## src/rtl/rotate_pingpong_ctrl.sv

```systemverilog
// Bank scheduler for the two-RAM rotation buffer: ping-pongs line-block banks between writer and reader.
// Optional ROTATE_PINGPONG_STATS_EN macro enables the saturating dropped_rows counter.
module rotate_pingpong_ctrl #(
    parameter int BLOCK_ROWS = 8,
    parameter int CNT_W      = 8
) (
    input  logic             img_clk,
    input  logic             reset,
    input  logic             enable,
    input  logic             frame_start,
    input  logic             frame_end,
    input  logic             row_done,
    input  logic             rd_done,
    output logic             wr_ready,
    output logic             wr_bank,
    output logic             rd_start,
    output logic             rd_bank,
    output logic [CNT_W-1:0] rd_rows,
    output logic             overflow,
    output logic [15:0]      dropped_rows,
    output logic [3:0]       bank_state
);

    typedef enum logic [1:0] {EMPTY, FILLING, FULL, DRAINING} bank_st_t;

    localparam logic [CNT_W-1:0] FULL_CNT = CNT_W'(BLOCK_ROWS);

    bank_st_t         st    [2];
    bank_st_t         st_n  [2];
    logic [CNT_W-1:0] cnt   [2];
    logic [CNT_W-1:0] cnt_n [2];
    logic             frame_active, active_n;
    logic             wr_bank_n, rd_bank_n;
    logic             wr_ready_n, rd_start_n, overflow_n;
    logic [CNT_W-1:0] rd_rows_n;

    // Writer side is resolved first (row count, then frame_end, then frame_start);
    // reader side only ever touches FULL/DRAINING banks so the two never collide.
    always_comb begin
        st_n       = st;
        cnt_n      = cnt;
        wr_bank_n  = wr_bank;
        rd_bank_n  = rd_bank;
        active_n   = frame_active;
        overflow_n = overflow;
        rd_start_n = 1'b0;
        rd_rows_n  = rd_rows;

        if (st[wr_bank] == EMPTY && frame_active && enable)
            st_n[wr_bank] = FILLING;

        if (row_done) begin
            if (wr_ready) begin
                cnt_n[wr_bank] = cnt[wr_bank] + 1'b1;
                if (cnt_n[wr_bank] == FULL_CNT) begin
                    st_n[wr_bank] = FULL;
                    wr_bank_n     = ~wr_bank;
                end
            end else begin
                overflow_n = 1'b1;
            end
        end

        if (frame_end) begin
            active_n = 1'b0;
            if (st_n[wr_bank_n] == FILLING) begin
                if (cnt_n[wr_bank_n] != '0) begin
                    st_n[wr_bank_n] = FULL;
                    wr_bank_n       = ~wr_bank_n;
                end else begin
                    st_n[wr_bank_n] = EMPTY;
                end
            end
        end

        if (frame_start && enable) begin
            if (frame_active && st_n[wr_bank_n] == FILLING) begin
                st_n[wr_bank_n]  = EMPTY;
                cnt_n[wr_bank_n] = '0;
            end
            active_n   = 1'b1;
            overflow_n = 1'b0;
        end

        if (st[0] != DRAINING && st[1] != DRAINING && st[rd_bank] == FULL) begin
            st_n[rd_bank] = DRAINING;
            rd_rows_n     = cnt[rd_bank];
            rd_start_n    = 1'b1;
        end else if (rd_done && st[rd_bank] == DRAINING) begin
            st_n[rd_bank]  = EMPTY;
            cnt_n[rd_bank] = '0;
            rd_bank_n      = ~rd_bank;
        end

        wr_ready_n = (st_n[wr_bank_n] == FILLING);
    end

    always_ff @(posedge img_clk) begin
        if (reset) begin
            st[0]        <= EMPTY;
            st[1]        <= EMPTY;
            cnt[0]       <= '0;
            cnt[1]       <= '0;
            frame_active <= 1'b0;
            wr_bank      <= 1'b0;
            rd_bank      <= 1'b0;
            wr_ready     <= 1'b0;
            rd_start     <= 1'b0;
            rd_rows      <= '0;
            overflow     <= 1'b0;
        end else begin
            st[0]        <= st_n[0];
            st[1]        <= st_n[1];
            cnt[0]       <= cnt_n[0];
            cnt[1]       <= cnt_n[1];
            frame_active <= active_n;
            wr_bank      <= wr_bank_n;
            rd_bank      <= rd_bank_n;
            wr_ready     <= wr_ready_n;
            rd_start     <= rd_start_n;
            rd_rows      <= rd_rows_n;
            overflow     <= overflow_n;
        end
    end

`ifdef ROTATE_PINGPONG_STATS_EN
    logic drop;
    assign drop = row_done & ~wr_ready;

    always_ff @(posedge img_clk) begin
        if (reset)
            dropped_rows <= '0;
        else if (drop && dropped_rows != 16'hFFFF)
            dropped_rows <= dropped_rows + 16'd1;
    end
`else
    assign dropped_rows = '0;
`endif

    assign bank_state = {st[1], st[0]};

endmodule

```

## config.mk

```make
export PLATFORM = ihp-sg13g2
export DESIGN_NAME = rotate_pingpong_ctrl
export DESIGN_NICKNAME = d
export VERILOG_FILES = /design/src/rtl/rotate_pingpong_ctrl.sv
export SDC_FILE = /design/constraint.sdc
export NUM_CORES = 1
export LEC_CHECK = 0
export BUFFER_PORTS_ARGS = -buffer_cell sg13g2_buf_2
export CAP_MARGIN = 20
export CORE_MARGIN = 20
export CORE_UTILIZATION = 47
export DETAILED_ROUTE_END_ITERATION = 8
export PLACE_DENSITY = 0.69
export SLEW_MARGIN = 15
export SYNTH_ARGS = -nofsm -noshare
export SYNTH_HDL_FRONTEND = slang
export SYNTH_SLANG_ARGS = --single-unit
```

## constraint.sdc

```tcl
create_clock -name img_clk -period 1.8 [get_ports img_clk]
set_input_delay 0.27 -clock img_clk [delete_from_list [all_inputs] [get_ports img_clk]]
set_output_delay 0.27 -clock img_clk [all_outputs]
set_load 0.05 [all_outputs]
```

[Yosys cells after proc, flatten, opt, wreduce, memory -nomap -nowiden]
Index checks and enable logic that the tools add are counted.
Operators by class
  add/subtract/negate cells: 1
  $lt $le $gt $ge: 8
  equality and inequality tests: 8
  muxes and demuxes: 68
  bitwise gates (word level): 29
  reductions and logical operators: 17
Operators by type and width (count)
  $mux W8: 15
  $mux W16: 6
  $mux W4: 11
  $mux W2: 19
  $and A16 B16 Y16: 2
  $not A16 Y16: 2
  $demux W8 S1: 3
  $bwmux W16: 1
  $and A4 B4 Y4: 3
  $not A4 Y4: 3
  $logic_and A1 B1 Y1: 11
  $mux W1: 9
  $add A8 B1 Y8 const B: 1
  $demux W2 S1: 4
  $eq A8 B4 Y1 const B: 1
  $ge A2 B2 Y1 const B: 4
  $lt A2 B1 Y1 const B: 4
  $not A1 Y2: 4
  $reduce_bool A8 Y1: 1
  $and A2 B2 Y2: 3
  $eq A2 B1 Y1 const B: 3
  $not A2 Y2: 3
  $or A2 B2 Y2: 3
  $not A1 Y1: 5
  7 further kinds: 10
Word-level totals
  register bits after elaboration: 34
  input bits: 7
  output and inout port bits: 33
  logic and storage cells: 142

[Logic depth before layout (Yosys ltp)]
Gate-level depths: netlist of the first run.
  word-level depth: 37
  mapped depth: 10
  gate-level depth less buffers: 7

[Least setup slack after synthesis of the first run]
OpenSTA, ideal clock, no wires.
  path type: flip-flop to flip-flop
  from: register wr_ready
  to: register cnt[0] (netlist bit)
  setup time: 128 ps
  data arrival time: 1591 ps
  setup slack: 81 ps
  stages on the path, launching flop included: 9
  buffers on the path: 1
  clock period less this slack: 1719 ps
  cells stage by stage: dfrbpq_1 nand2_1 nor4_2 mux2_1 a221oi_1 mux2_2 and4_1 buf_8 nor3_2
On the way
  word-level cells in the longest chain between the ends: 22
  elaborated cells between the ends (all ways): 50
  classes of those cells: order compare: 4; eq/ne: 2; mux: 29; bitwise: 11; reduce/logical: 4
RTL lines
  from (decl): line 14  | output logic wr_ready,
  from (signal assigned): line 119  | wr_ready <= wr_ready_n;
  $mux W1: line 53  | if (wr_ready) begin
  $mux W1: line 52  | if (row_done) begin
  $not A1 Y2 (not written as such)
  $mux W8 (not written as such), or another cell as far along: line 67  | if (cnt_n[wr_bank_n] != '0) begin
  $mux W8 (not written as such) / $logic_and A1 B1 Y1 (equally long branches): line 67, 68, 71
  $mux W8 (not written as such) / $mux W2 (equally long branches): line 67, 68, 71
  $reduce_bool A8 Y1 / $demux W2 S1 (equally long branches): line 67, 68, 71
  $mux W1, or another cell as far along: line 67
  [... 6 more ...]
  $demux W8 S1 / $mux W2 (equally long branches): line 79, 77
  $not A16 Y16 (no source line) / $eq A2 B1 Y1 (equally long branches)
  $and A16 B16 Y16 (no source line) / $logic_and A1 B1 Y1 (equally long branches)
  $mux W16: line 77  | if (frame_active && st_n[wr_bank_n] == FILLING) begin
  $mux W16 (*): line 76  | if (frame_start && enable) begin
  $and A16 B16 Y16 (no source line)
  $mux W16: line 89  | end else if (rd_done && st[rd_bank] == DRAINING) begin
  $mux W16 (*): line 85  | if (st[0] != DRAINING && st[1] != DRAINING && st[rd_bank] == FULL) begin
  to (decl): line 30  | logic [CNT_W-1:0] cnt [2];
Mark *: on every way between the ends. The rest lies on a longest branch, timed or not. The select of a mux whose other input is x is not followed.
A chain may end at the register's enable or synchronous reset.

[Worst setup path in the final report of the first run]
  from: register cnt[9] (netlist bit)
  to: register cnt[7] (netlist bit)
On the way
  word-level cells in the longest chain between the ends: 32
  elaborated cells between the ends (all ways): 61
  classes of those cells: add/sub: 1; order compare: 4; eq/ne: 3; mux: 38; bitwise: 11; reduce/logical: 4
RTL lines
  $mux W8 (not written as such) (3 in a row): line 54  | cnt_n[wr_bank] = cnt[wr_bank] + 1'b1;
  $add A8 B1 Y8: line 54
  $bwmux W16: line 54
  $mux W8 (not written as such) (3 in a row): line 55  | if (cnt_n[wr_bank] == FULL_CNT) begin
  $eq A8 B4 Y1: line 55
  $mux W1: line 55
  $mux W1: line 53
  $mux W1: line 52
  [... 12 more ...]
  $demux W8 S1 / $mux W2 (equally long branches): line 79, 77
  $not A16 Y16 (no source line) / $eq A2 B1 Y1 (equally long branches)
  $and A16 B16 Y16 (no source line) / $logic_and A1 B1 Y1 (equally long branches)
  $mux W16: line 77
  $mux W16 (*): line 76
  $and A16 B16 Y16 (no source line)
  $mux W16: line 89
  $mux W16 (*): line 85
Marked as above.

==> flow_summary.toml, run 1 <==
[run_status]
outcome = "completed"

[cts]
numCtsBuffers = 9
root_buffer = "buf_4"
cts_tree = "done"
cts_buffer_depth = 2
insertion_delay_ns = 0.22
cts_setup_buffers = 0
ctsHoldBuffers = 0
htree_levels = 3
cts_resized = 0
cts.sinks = 34
cts.clk_slew.worst_paths_ns = 0.04

[floorplan]
initial_core_util_pct = 49.3
die_w_um = 131
dieArea_sq_mm = 0.0172
nWellTaps = 0
num_rows = 23
ios = 40
die_h_um = 131
core_area_sq_mm = 0.00789

[timing]
slew_violations = 0
worst_slew_pin_slew_ns = 0.238
setup_slack_ns = 0.131
finalCritPeriodShare_pct = 92.7
timing.hold.ws_ns = 0.230
rsz0062_at_grt = "false"
period_needed_ns = 1.67
finalHoldViolations = 0
fin_setup_tns_ns = 0
finalClockSkew_ns = 0.00557
drv_fanout = 0
setup_viol = 0
fmax_mhz = 599
relSlewSlack_pct = 90.5

[global_route]
grt_pass1_vias = 1880
grt_pass1_wl_um = 11400
grt_usage_pct = 6.00
grt_max_degree = 9
grt_overflow = 0
antenna_found_initial = 0

[worst_setup_path]
cp.required_ns = 1.90
worstSetupPathType = "register to register"
worstPathArrival_ns = 1.77
critPathCaptureType = "register"
crit_fanout = 8
cp-start-kind = "register"
r2r.worst_path.cells = 7

[logic_synthesis]
syn-cell-area_sq_mm = 0.00389
yosys_register_bits = 34
synth_cell_type_count = 31
ys_seq_area_share_pct = 42.8
synth_area_per_cell_sq_um = 15.1
yosys.area.top_type = "dfrbpq_1"
netlist.area_leader.share_pct = 42.8
synth_area_leaders = "dfrbpq_1 43%, nor2_1 5.6%, a21oi_1 4.7%, buf_1 4.1%, xor2_1 3.7%"
ys_warn_count = 1
synthFlopType = "dfrbpq_1"
synth_cells = 258

[cells_and_area]
final_cell_mix = "34 x dfrbpq_1, 34 x tiehi, 30 x nor2_1"
drive_gt1_share_pct = 15.2
nets = 338
layoutNonFillerInstCount = 335
antenna_cells = 0
stdcell_area_sq_mm = 0.00450
fillerInstances = 438
area_delta_synth_final_pct = 15.7
final_util_pct = 57.1

[routing]
detail_route.wl_per_cell_um = 21.6
postRouteAntennaNets = 0
drt_iter0_drc = 94
metal2_length_um = 3820
drc = 0
route.vias.total = 1808
wl_metal4_um = 211
drt_wl_total_um = 7250
viasPerCell = 5.40
route.metal3.wl_um = 3220
firstDrtPassIters = 4

[min_path]
hold_class = "primary input to register"
hold_path_depth = 2

[place]
gp_congestion = 0.509
portBuffers = 23
dp_slack_ns = 0.0678
dpl.cell_count = 320
placedInstanceArea_sq_mm = 0.00434
hpwl_um = 5830

[run]
maxCapViolCount = 0

[power_and_ir_drop]
p_per_area_mw_per_mm2 = 329
total_power_mw = 1.48
power.leakage_nw = 229
peakVddDrop_uv = 2360
[flip-flops by register name, summed over array words and instances, names as in the netlist]
register and flops:
rd_rows 8, bank_state 4, overflow 1, frame_active 1
rd_bank 1, rd_start 1, wr_ready 1, wr_bank 1
cnt 16
[cell type report]
class                   count  area, sq um  share of cell area [%]
clock buffers               9          131                    2.90
clock inverters             6         32.7                   0.726
repair buffers             40          334                    7.42
flip-flops and latches     34         1670                    37.0
multi-input cells         188         1930                    42.9
inverters                   8         43.5                   0.967
tie cells                  50          363                    8.06
[synth_stat cells (7+ instances only)]
master    number
nor3_1         8
nand2_1       19
nor2_1        30
nor2_2         8
nand3_1       14
dfrbpq_1      34
xnor2_1        7
nor3_2         8
o21ai_1       10
inv_1          8
xor2_1        10
a21oi_1       20
nand4_1        7
and2_1        10
buf_1         22
[routing by layer]
layer	vias to the layer above	GRT usage [%]	part of all wire [%]
Metal5	-	0	0
Metal4	0	0	2.9
Metal3	38	9.74	44
Metal2	772	14.9	53
Metal1	998	-	-
[final timing paths]
| check | start | endpoint | slack, ns |
|---|---|---|---|
| worst min-delay path | frame_start | overflow$_SDFFE_PP0P_ | 0.23 |
| worst min register to register | rd_rows[6]$_SDFFE_PP0P_ | rd_rows[6]$_SDFFE_PP0P_ | 0.31 |
| worst max register to register | cnt[9]$_SDFF_PP0_ | cnt[7]$_SDFF_PP0_ | 0.13 |
| worst max-delay path | cnt[9]$_SDFF_PP0_ | cnt[7]$_SDFF_PP0_ | 0.13 |
[kinds of logic after synthesis]
kind of cell	count (synthesis)	share of synthesized area, %
other	2	0.373
AOI/OAI and AO/OA	44	11.5
DFF	34	42.8
and+or+nand+nor	124	30.4
buffers and inverters	34	7.18
muxes	3	1.45
xor gates and xnor gates	17	6.34
[power by group]
group          internal, mW  switching, mW
clock network         0.193          0.179
logic                0.0123         0.0685
registers              1.02        0.00241
[critical path, cell delays in order, from the launching register on]
cell,delay [ns]
dfrbpq_1,0.23
nand2_1,0.15
nor4_2,0.19
mux2_1,0.21
a221oi_1,0.15
mux2_2,0.19
and4_1,0.33
nor3_2,0.09
No activity file was read; power rests on OpenSTA's default activity.
==> run 2: changes to the inputs <==
BUFFER_PORTS_ARGS = default   (was -buffer_cell sg13g2_buf_2)
DONT_BUFFER_PORTS = 1   (was default)
MAX_ROUTING_LAYER = Metal4   (was default)
PLACE_DENSITY = default   (was 0.69)
==> run 2 against run 1 <==
Against the previous run: sequential power barely moved; register-to-register slack worse by 0.02 ns; first-iteration DRC count increased by 29%; largest power group unchanged.
==> flow_summary.toml, run 2 (synthesis gave the netlist of run 1 again) <==
[run_status]
outcome = "completed"

[worst_setup_path]
crit_fanout = 8
worst_path_max_delay_cell = "and4_1"
slowest_delay_ns = 0.35
cp-start-kind = "register"
path_buf_inv = 0
crit_chain = "nand2b_1 > nor4_2 > mux2_1 > a221oi_1 > mux2_2 > and4_1 > nor3_2"
critPathCaptureType = "register"
worstSetupPathType = "register to register"
cp.required_ns = 1.91
cpLargestDelayFamily = "simple AND/OR/NAND/NOR gates"
worstPathArrival_ns = 1.79

[timing]
setup_viol = 0
timing.hold.ws_ns = 0.0941
slew_violations = 0
finalCritPeriodShare_pct = 93.7
fmax_mhz = 593
fin_setup_tns_ns = 0
setup_slack_ns = 0.113
relSlewSlack_pct = 86.2
finalHoldViolations = 0
worst_slew_pin_slew_ns = 0.345
finalClockSkew_ns = 0.00525
rsz0062_at_grt = "false"
drv_fanout = 0
period_needed_ns = 1.69

[routing]
drc = 0
drt_wl_total_um = 7360
detail_route.wl_per_cell_um = 23.2
firstDrtPassIters = 4
route.vias.total = 1843
drt_iter0_drc = 121
viasPerCell = 5.81
postRouteAntennaNets = 0

[floorplan]
dieArea_sq_mm = 0.0172
ios = 40
num_rows = 23
core_area_sq_mm = 0.00789
die_w_um = 131
die_h_um = 131
nWellTaps = 0
initial_core_util_pct = 49.3

[place]
placedInstanceArea_sq_mm = 0.00417
portBuffers = 0
gp_congestion = 0.616
hpwl_um = 5950
dp_slack_ns = 0.138
dpl.cell_count = 302

[global_route]
grt_pass1_vias = 1902
grt_pass1_wl_um = 11900
grt_max_degree = 16
grt_usage_pct = 8.62
grt_overflow = 0
antenna_found_initial = 0

[cts]
cts_tree = "done"
ctsHoldBuffers = 0
insertion_delay_ns = 0.23
cts_setup_buffers = 0
cts.sinks = 34
root_buffer = "buf_4"
numCtsBuffers = 9
htree_levels = 3
cts.clk_slew.worst_paths_ns = 0.04
cts_buffer_depth = 2
cts_resized = 0

[cells_and_area]
fillerInstances = 458
seqCellArea_sq_mm = 0.00167
final_util_pct = 54.9
layoutNonFillerInstCount = 317
antenna_cells = 0
largest_register_ffs = 16
final_cell_mix = "34 x dfrbpq_1, 34 x tiehi, 30 x nor2_1"
area_delta_synth_final_pct = 11.2
stdcell_area_sq_mm = 0.00433
nets = 320
drive_gt1_share_pct = 8.83
largest-register = "cnt"
multi_input_area_sq_mm = 0.00193

[power_and_ir_drop]
peakVddDrop_uv = 3110
power.leakage_nw = 233
total_power_mw = 1.48
p_per_area_mw_per_mm2 = 342

[min_path]
hold_class = "primary input to register"

[run]
maxCapViolCount = 0
run 2: final cells by class:
class,instances,area share [%]
multi-input combinational,188,44.6
sequential,34,38.5
tie,50,8.38
timing repair buffer,22,3.73
clock buffer,9,3.02
inverter,8,1.01
clock inverter,6,0.754
run 2: worst register-to-register path, stage delays in order, from the launching register on:
cell and delay [ns]:
dfrbpq_1 0.24, nand2b_1 0.17, nor4_2 0.18, mux2_1 0.21, a221oi_1 0.15, mux2_2 0.19, and4_1 0.35, nor3_2 0.09
run 2: routing by layer:
metal	vias up	GRT usage (%)	wire, um
Metal5	-	-	0
Metal4	0	0	258
Metal3	51	9.88	3370
Metal2	827	15.6	3730
Metal1	965	-	-
run 2: power breakdown:
| part | internal, mW | switching, mW |
|---|---|---|
| registers | 1.02 | 0.00518 |
| logic | 0.00764 | 0.0585 |
| clock network | 0.193 | 0.190 |
run 2: path summary, 6_finish.rpt:
kind	endpoint	startpoint	cells after the start	slack, ns
worst max-delay path	cnt[4]$_SDFF_PP0_	wr_bank$_SDFF_PP0_	7	0.11
worst max register to register	cnt[4]$_SDFF_PP0_	wr_bank$_SDFF_PP0_	7	0.11
worst min register to register	frame_active$_SDFFE_PP0P_	frame_active$_SDFFE_PP0P_	2	0.39
worst min-delay path	rd_rows[3]$_SDFFE_PP0P_	reset	1	0.09
==> run 3: changes to the inputs <==
CORE_UTILIZATION = 60   (was 47)
PLACE_DENSITY = 0.78   (was default)
==> run 3 against run 2 <==
Against the previous run: clock skew fell by 0.0012 ns; hold slack improved by 0.0031 ns; design area fell by 0.34%; via count fell by 3.1%; critical path type unchanged; routed wire length fell by 3.5%; final cell count fell by 0.95%; count of clock-buffer cells in the layout did not move; worst setup slack improved by 0.021 ns; combinational power barely moved; utilization rose by 16 points; critical endpoint is now cnt[5]$_SDFF_PP0_; maximum frequency rose by 1.2%; global-route usage rose by 1.4 points.
==> flow_summary.toml, run 3 (synthesis gave the netlist of run 1 again) <==
[timing]
finalHoldViolations = 0
period_needed_ns = 1.67
worst_slew_pin_slew_ns = 0.317
finalClockSkew_ns = 0.00406
fin_setup_tns_ns = 0
relSlewSlack_pct = 87.4
finalCritPeriodShare_pct = 92.6
drv_fanout = 0
slew_violations = 0
setup_slack_ns = 0.134
fmax_mhz = 600
setup_viol = 0
rsz0062_at_grt = "false"

[power_and_ir_drop]
power.leakage_nw = 122
p_per_area_mw_per_mm2 = 341
peakVddDrop_uv = 3030

[worst_setup_path]
crit_fanout = 8
r2r.worst_path.cells = 8
critPathCaptureType = "register"
reg2reg_to = "cnt[5]$_SDFF_PP0_"
path_buf_inv = 1
worstPathArrival_ns = 1.77
cp.required_ns = 1.90
cp-start-kind = "register"
crit_chain = "buf_1 > nor4_1 > a21o_1 > nand4_1 > xnor2_1 > mux2_2 > and4_2 > nor3_2"
r2r-start = "wr_bank$_SDFF_PP0_"
reg2reg_slack_ns = 0.13
cpLargestDelayFamily = "simple AND/OR/NAND/NOR gates"
worst_path_max_delay_cell = "and4_2"
slowest_delay_ns = 0.31
worstSetupPathType = "register to register"

[min_path]
hold_class = "primary input to register"
worstHoldStart = "reset"
hold_end = "rd_rows[3]$_SDFFE_PP0P_"
hold_path_depth = 1

[cts]
cts_buffer_depth = 2
root_buffer = "buf_4"
cts.sinks = 34
ctsHoldBuffers = 0
numCtsBuffers = 9
insertion_delay_ns = 0.22
cts.clk_slew.worst_paths_ns = 0.04
htree_levels = 3
cts_tree = "done"

[place]
portBuffers = 0
dp_slack_ns = 0.0863
gp_congestion = 0.617
hpwl_um = 5670

[routing]
metal2_length_um = 3610
detail_route.wl_per_cell_um = 22.6
firstDrtPassIters = 4
drt_wl_total_um = 7100
postRouteAntennaNets = 0
wl_metal4_um = 298
drt_iter0_drc = 85
route.vias.total = 1786
route.metal3.wl_um = 3190
viasPerCell = 5.69
drc = 0

[cells_and_area]
largest_register_ffs = 16
area_delta_synth_final_pct = 10.9
antenna_cells = 0
nets = 317
final_cell_mix = "34 x dfrbpq_1, 34 x tiehi, 30 x nor2_1"
largest-register = "cnt"
drive_gt1_share_pct = 9.24

[floorplan]
ios = 40
core_area_sq_mm = 0.00606
nWellTaps = 0
num_rows = 20
die_w_um = 121
dieArea_sq_mm = 0.0145
initial_core_util_pct = 64.2
die_h_um = 121

[global_route]
grt_pass1_wl_um = 11300
grt_max_degree = 16
grt_overflow = 0
antenna_found_initial = 0
grt_usage_pct = 10.1
grt_pass1_vias = 1774

[run]
maxCapViolCount = 0

[run_status]
outcome = "completed"
## run 3: cell count changes in the layout (fill, tap and decap cells not counted), sizes merged
cell / change
buf: -3
## run 3: power by group
group	internal, mW	total, mW	switching, mW
clock network	0.193	0.375	0.182
logic	0.00807	0.0660	0.0579
registers	1.02	1.03	0.00602
total	1.23	1.47	0.246
## run 3: cell type report
class                           instances  area (sq um)
Multi-Input combinational cell        188          1930
Sequential cell                        34          1670
Clock inverter                          6          32.7
Tie cell                               50           363
Inverter                                8          43.5
Fill cell                             312          1750
Clock buffer                            9           131
Timing Repair Buffer                   19           145
## run 3: worst reg2reg max path, stage delays in order, from the launching register on
cell      delay [ns]
dfrbpq_1        0.22
buf_1           0.12
nor4_1          0.20
a21o_1          0.15
nand4_1         0.15
xnor2_1         0.13
mux2_2          0.19
and4_2          0.31
nor3_2          0.08
## run 3: through the flow
step | hold slack [ns] | util, % | total power, mW | instances | instance area [sq um]
6_report | 0.0972 | 71.2 | 1.47 | 314 | 4310
5_1_grt | 0.0756 | 71.2 | 1.53 | 314 | 4310
2_1_floorplan | 0.325 | - | 1.11 | 306 | 4240
4_1_cts | 0.0937 | 71.1 | 1.48 | 314 | 4310
3_5_place_dp | 0.334 | 68.4 | 1.10 | 299 | 4140
3_3_place_gp | 0.333 | 68.4 | 1.10 | 299 | 4140
## run 3: worst max path at each step
stage	cells after the start	to	slack [ns]	startpoint
global placement	8	cnt[3]$_SDFF_PP0_	0.12	wr_bank$_SDFF_PP0_
global route	8	cnt[5]$_SDFF_PP0_	0.006	wr_bank$_SDFF_PP0_
detailed placement	8	cnt[5]$_SDFF_PP0_	0.09	wr_bank$_SDFF_PP0_
finish	8	cnt[5]$_SDFF_PP0_	0.13	wr_bank$_SDFF_PP0_
CTS	8	cnt[2]$_SDFF_PP0_	0.07	wr_bank$_SDFF_PP0_
floorplan	8	cnt[0]$_SDFF_PP0_	0.08	wr_ready$_SDFF_PP0_
## run 3: per-layer routing
metal   share of wire, %  track usage (%)  up-vias
Metal1                 -                -      957
Metal2                51             18.2      778
Metal3                45             11.5       51
Metal4               4.2                0        0
Metal5                 0                -        -
## run 3: timing repair
item / in CTS / in global routing
setup buffers: 0 / 0
resized for setup: 0 / 2
endpoints found under the setup margin: 0 / 13
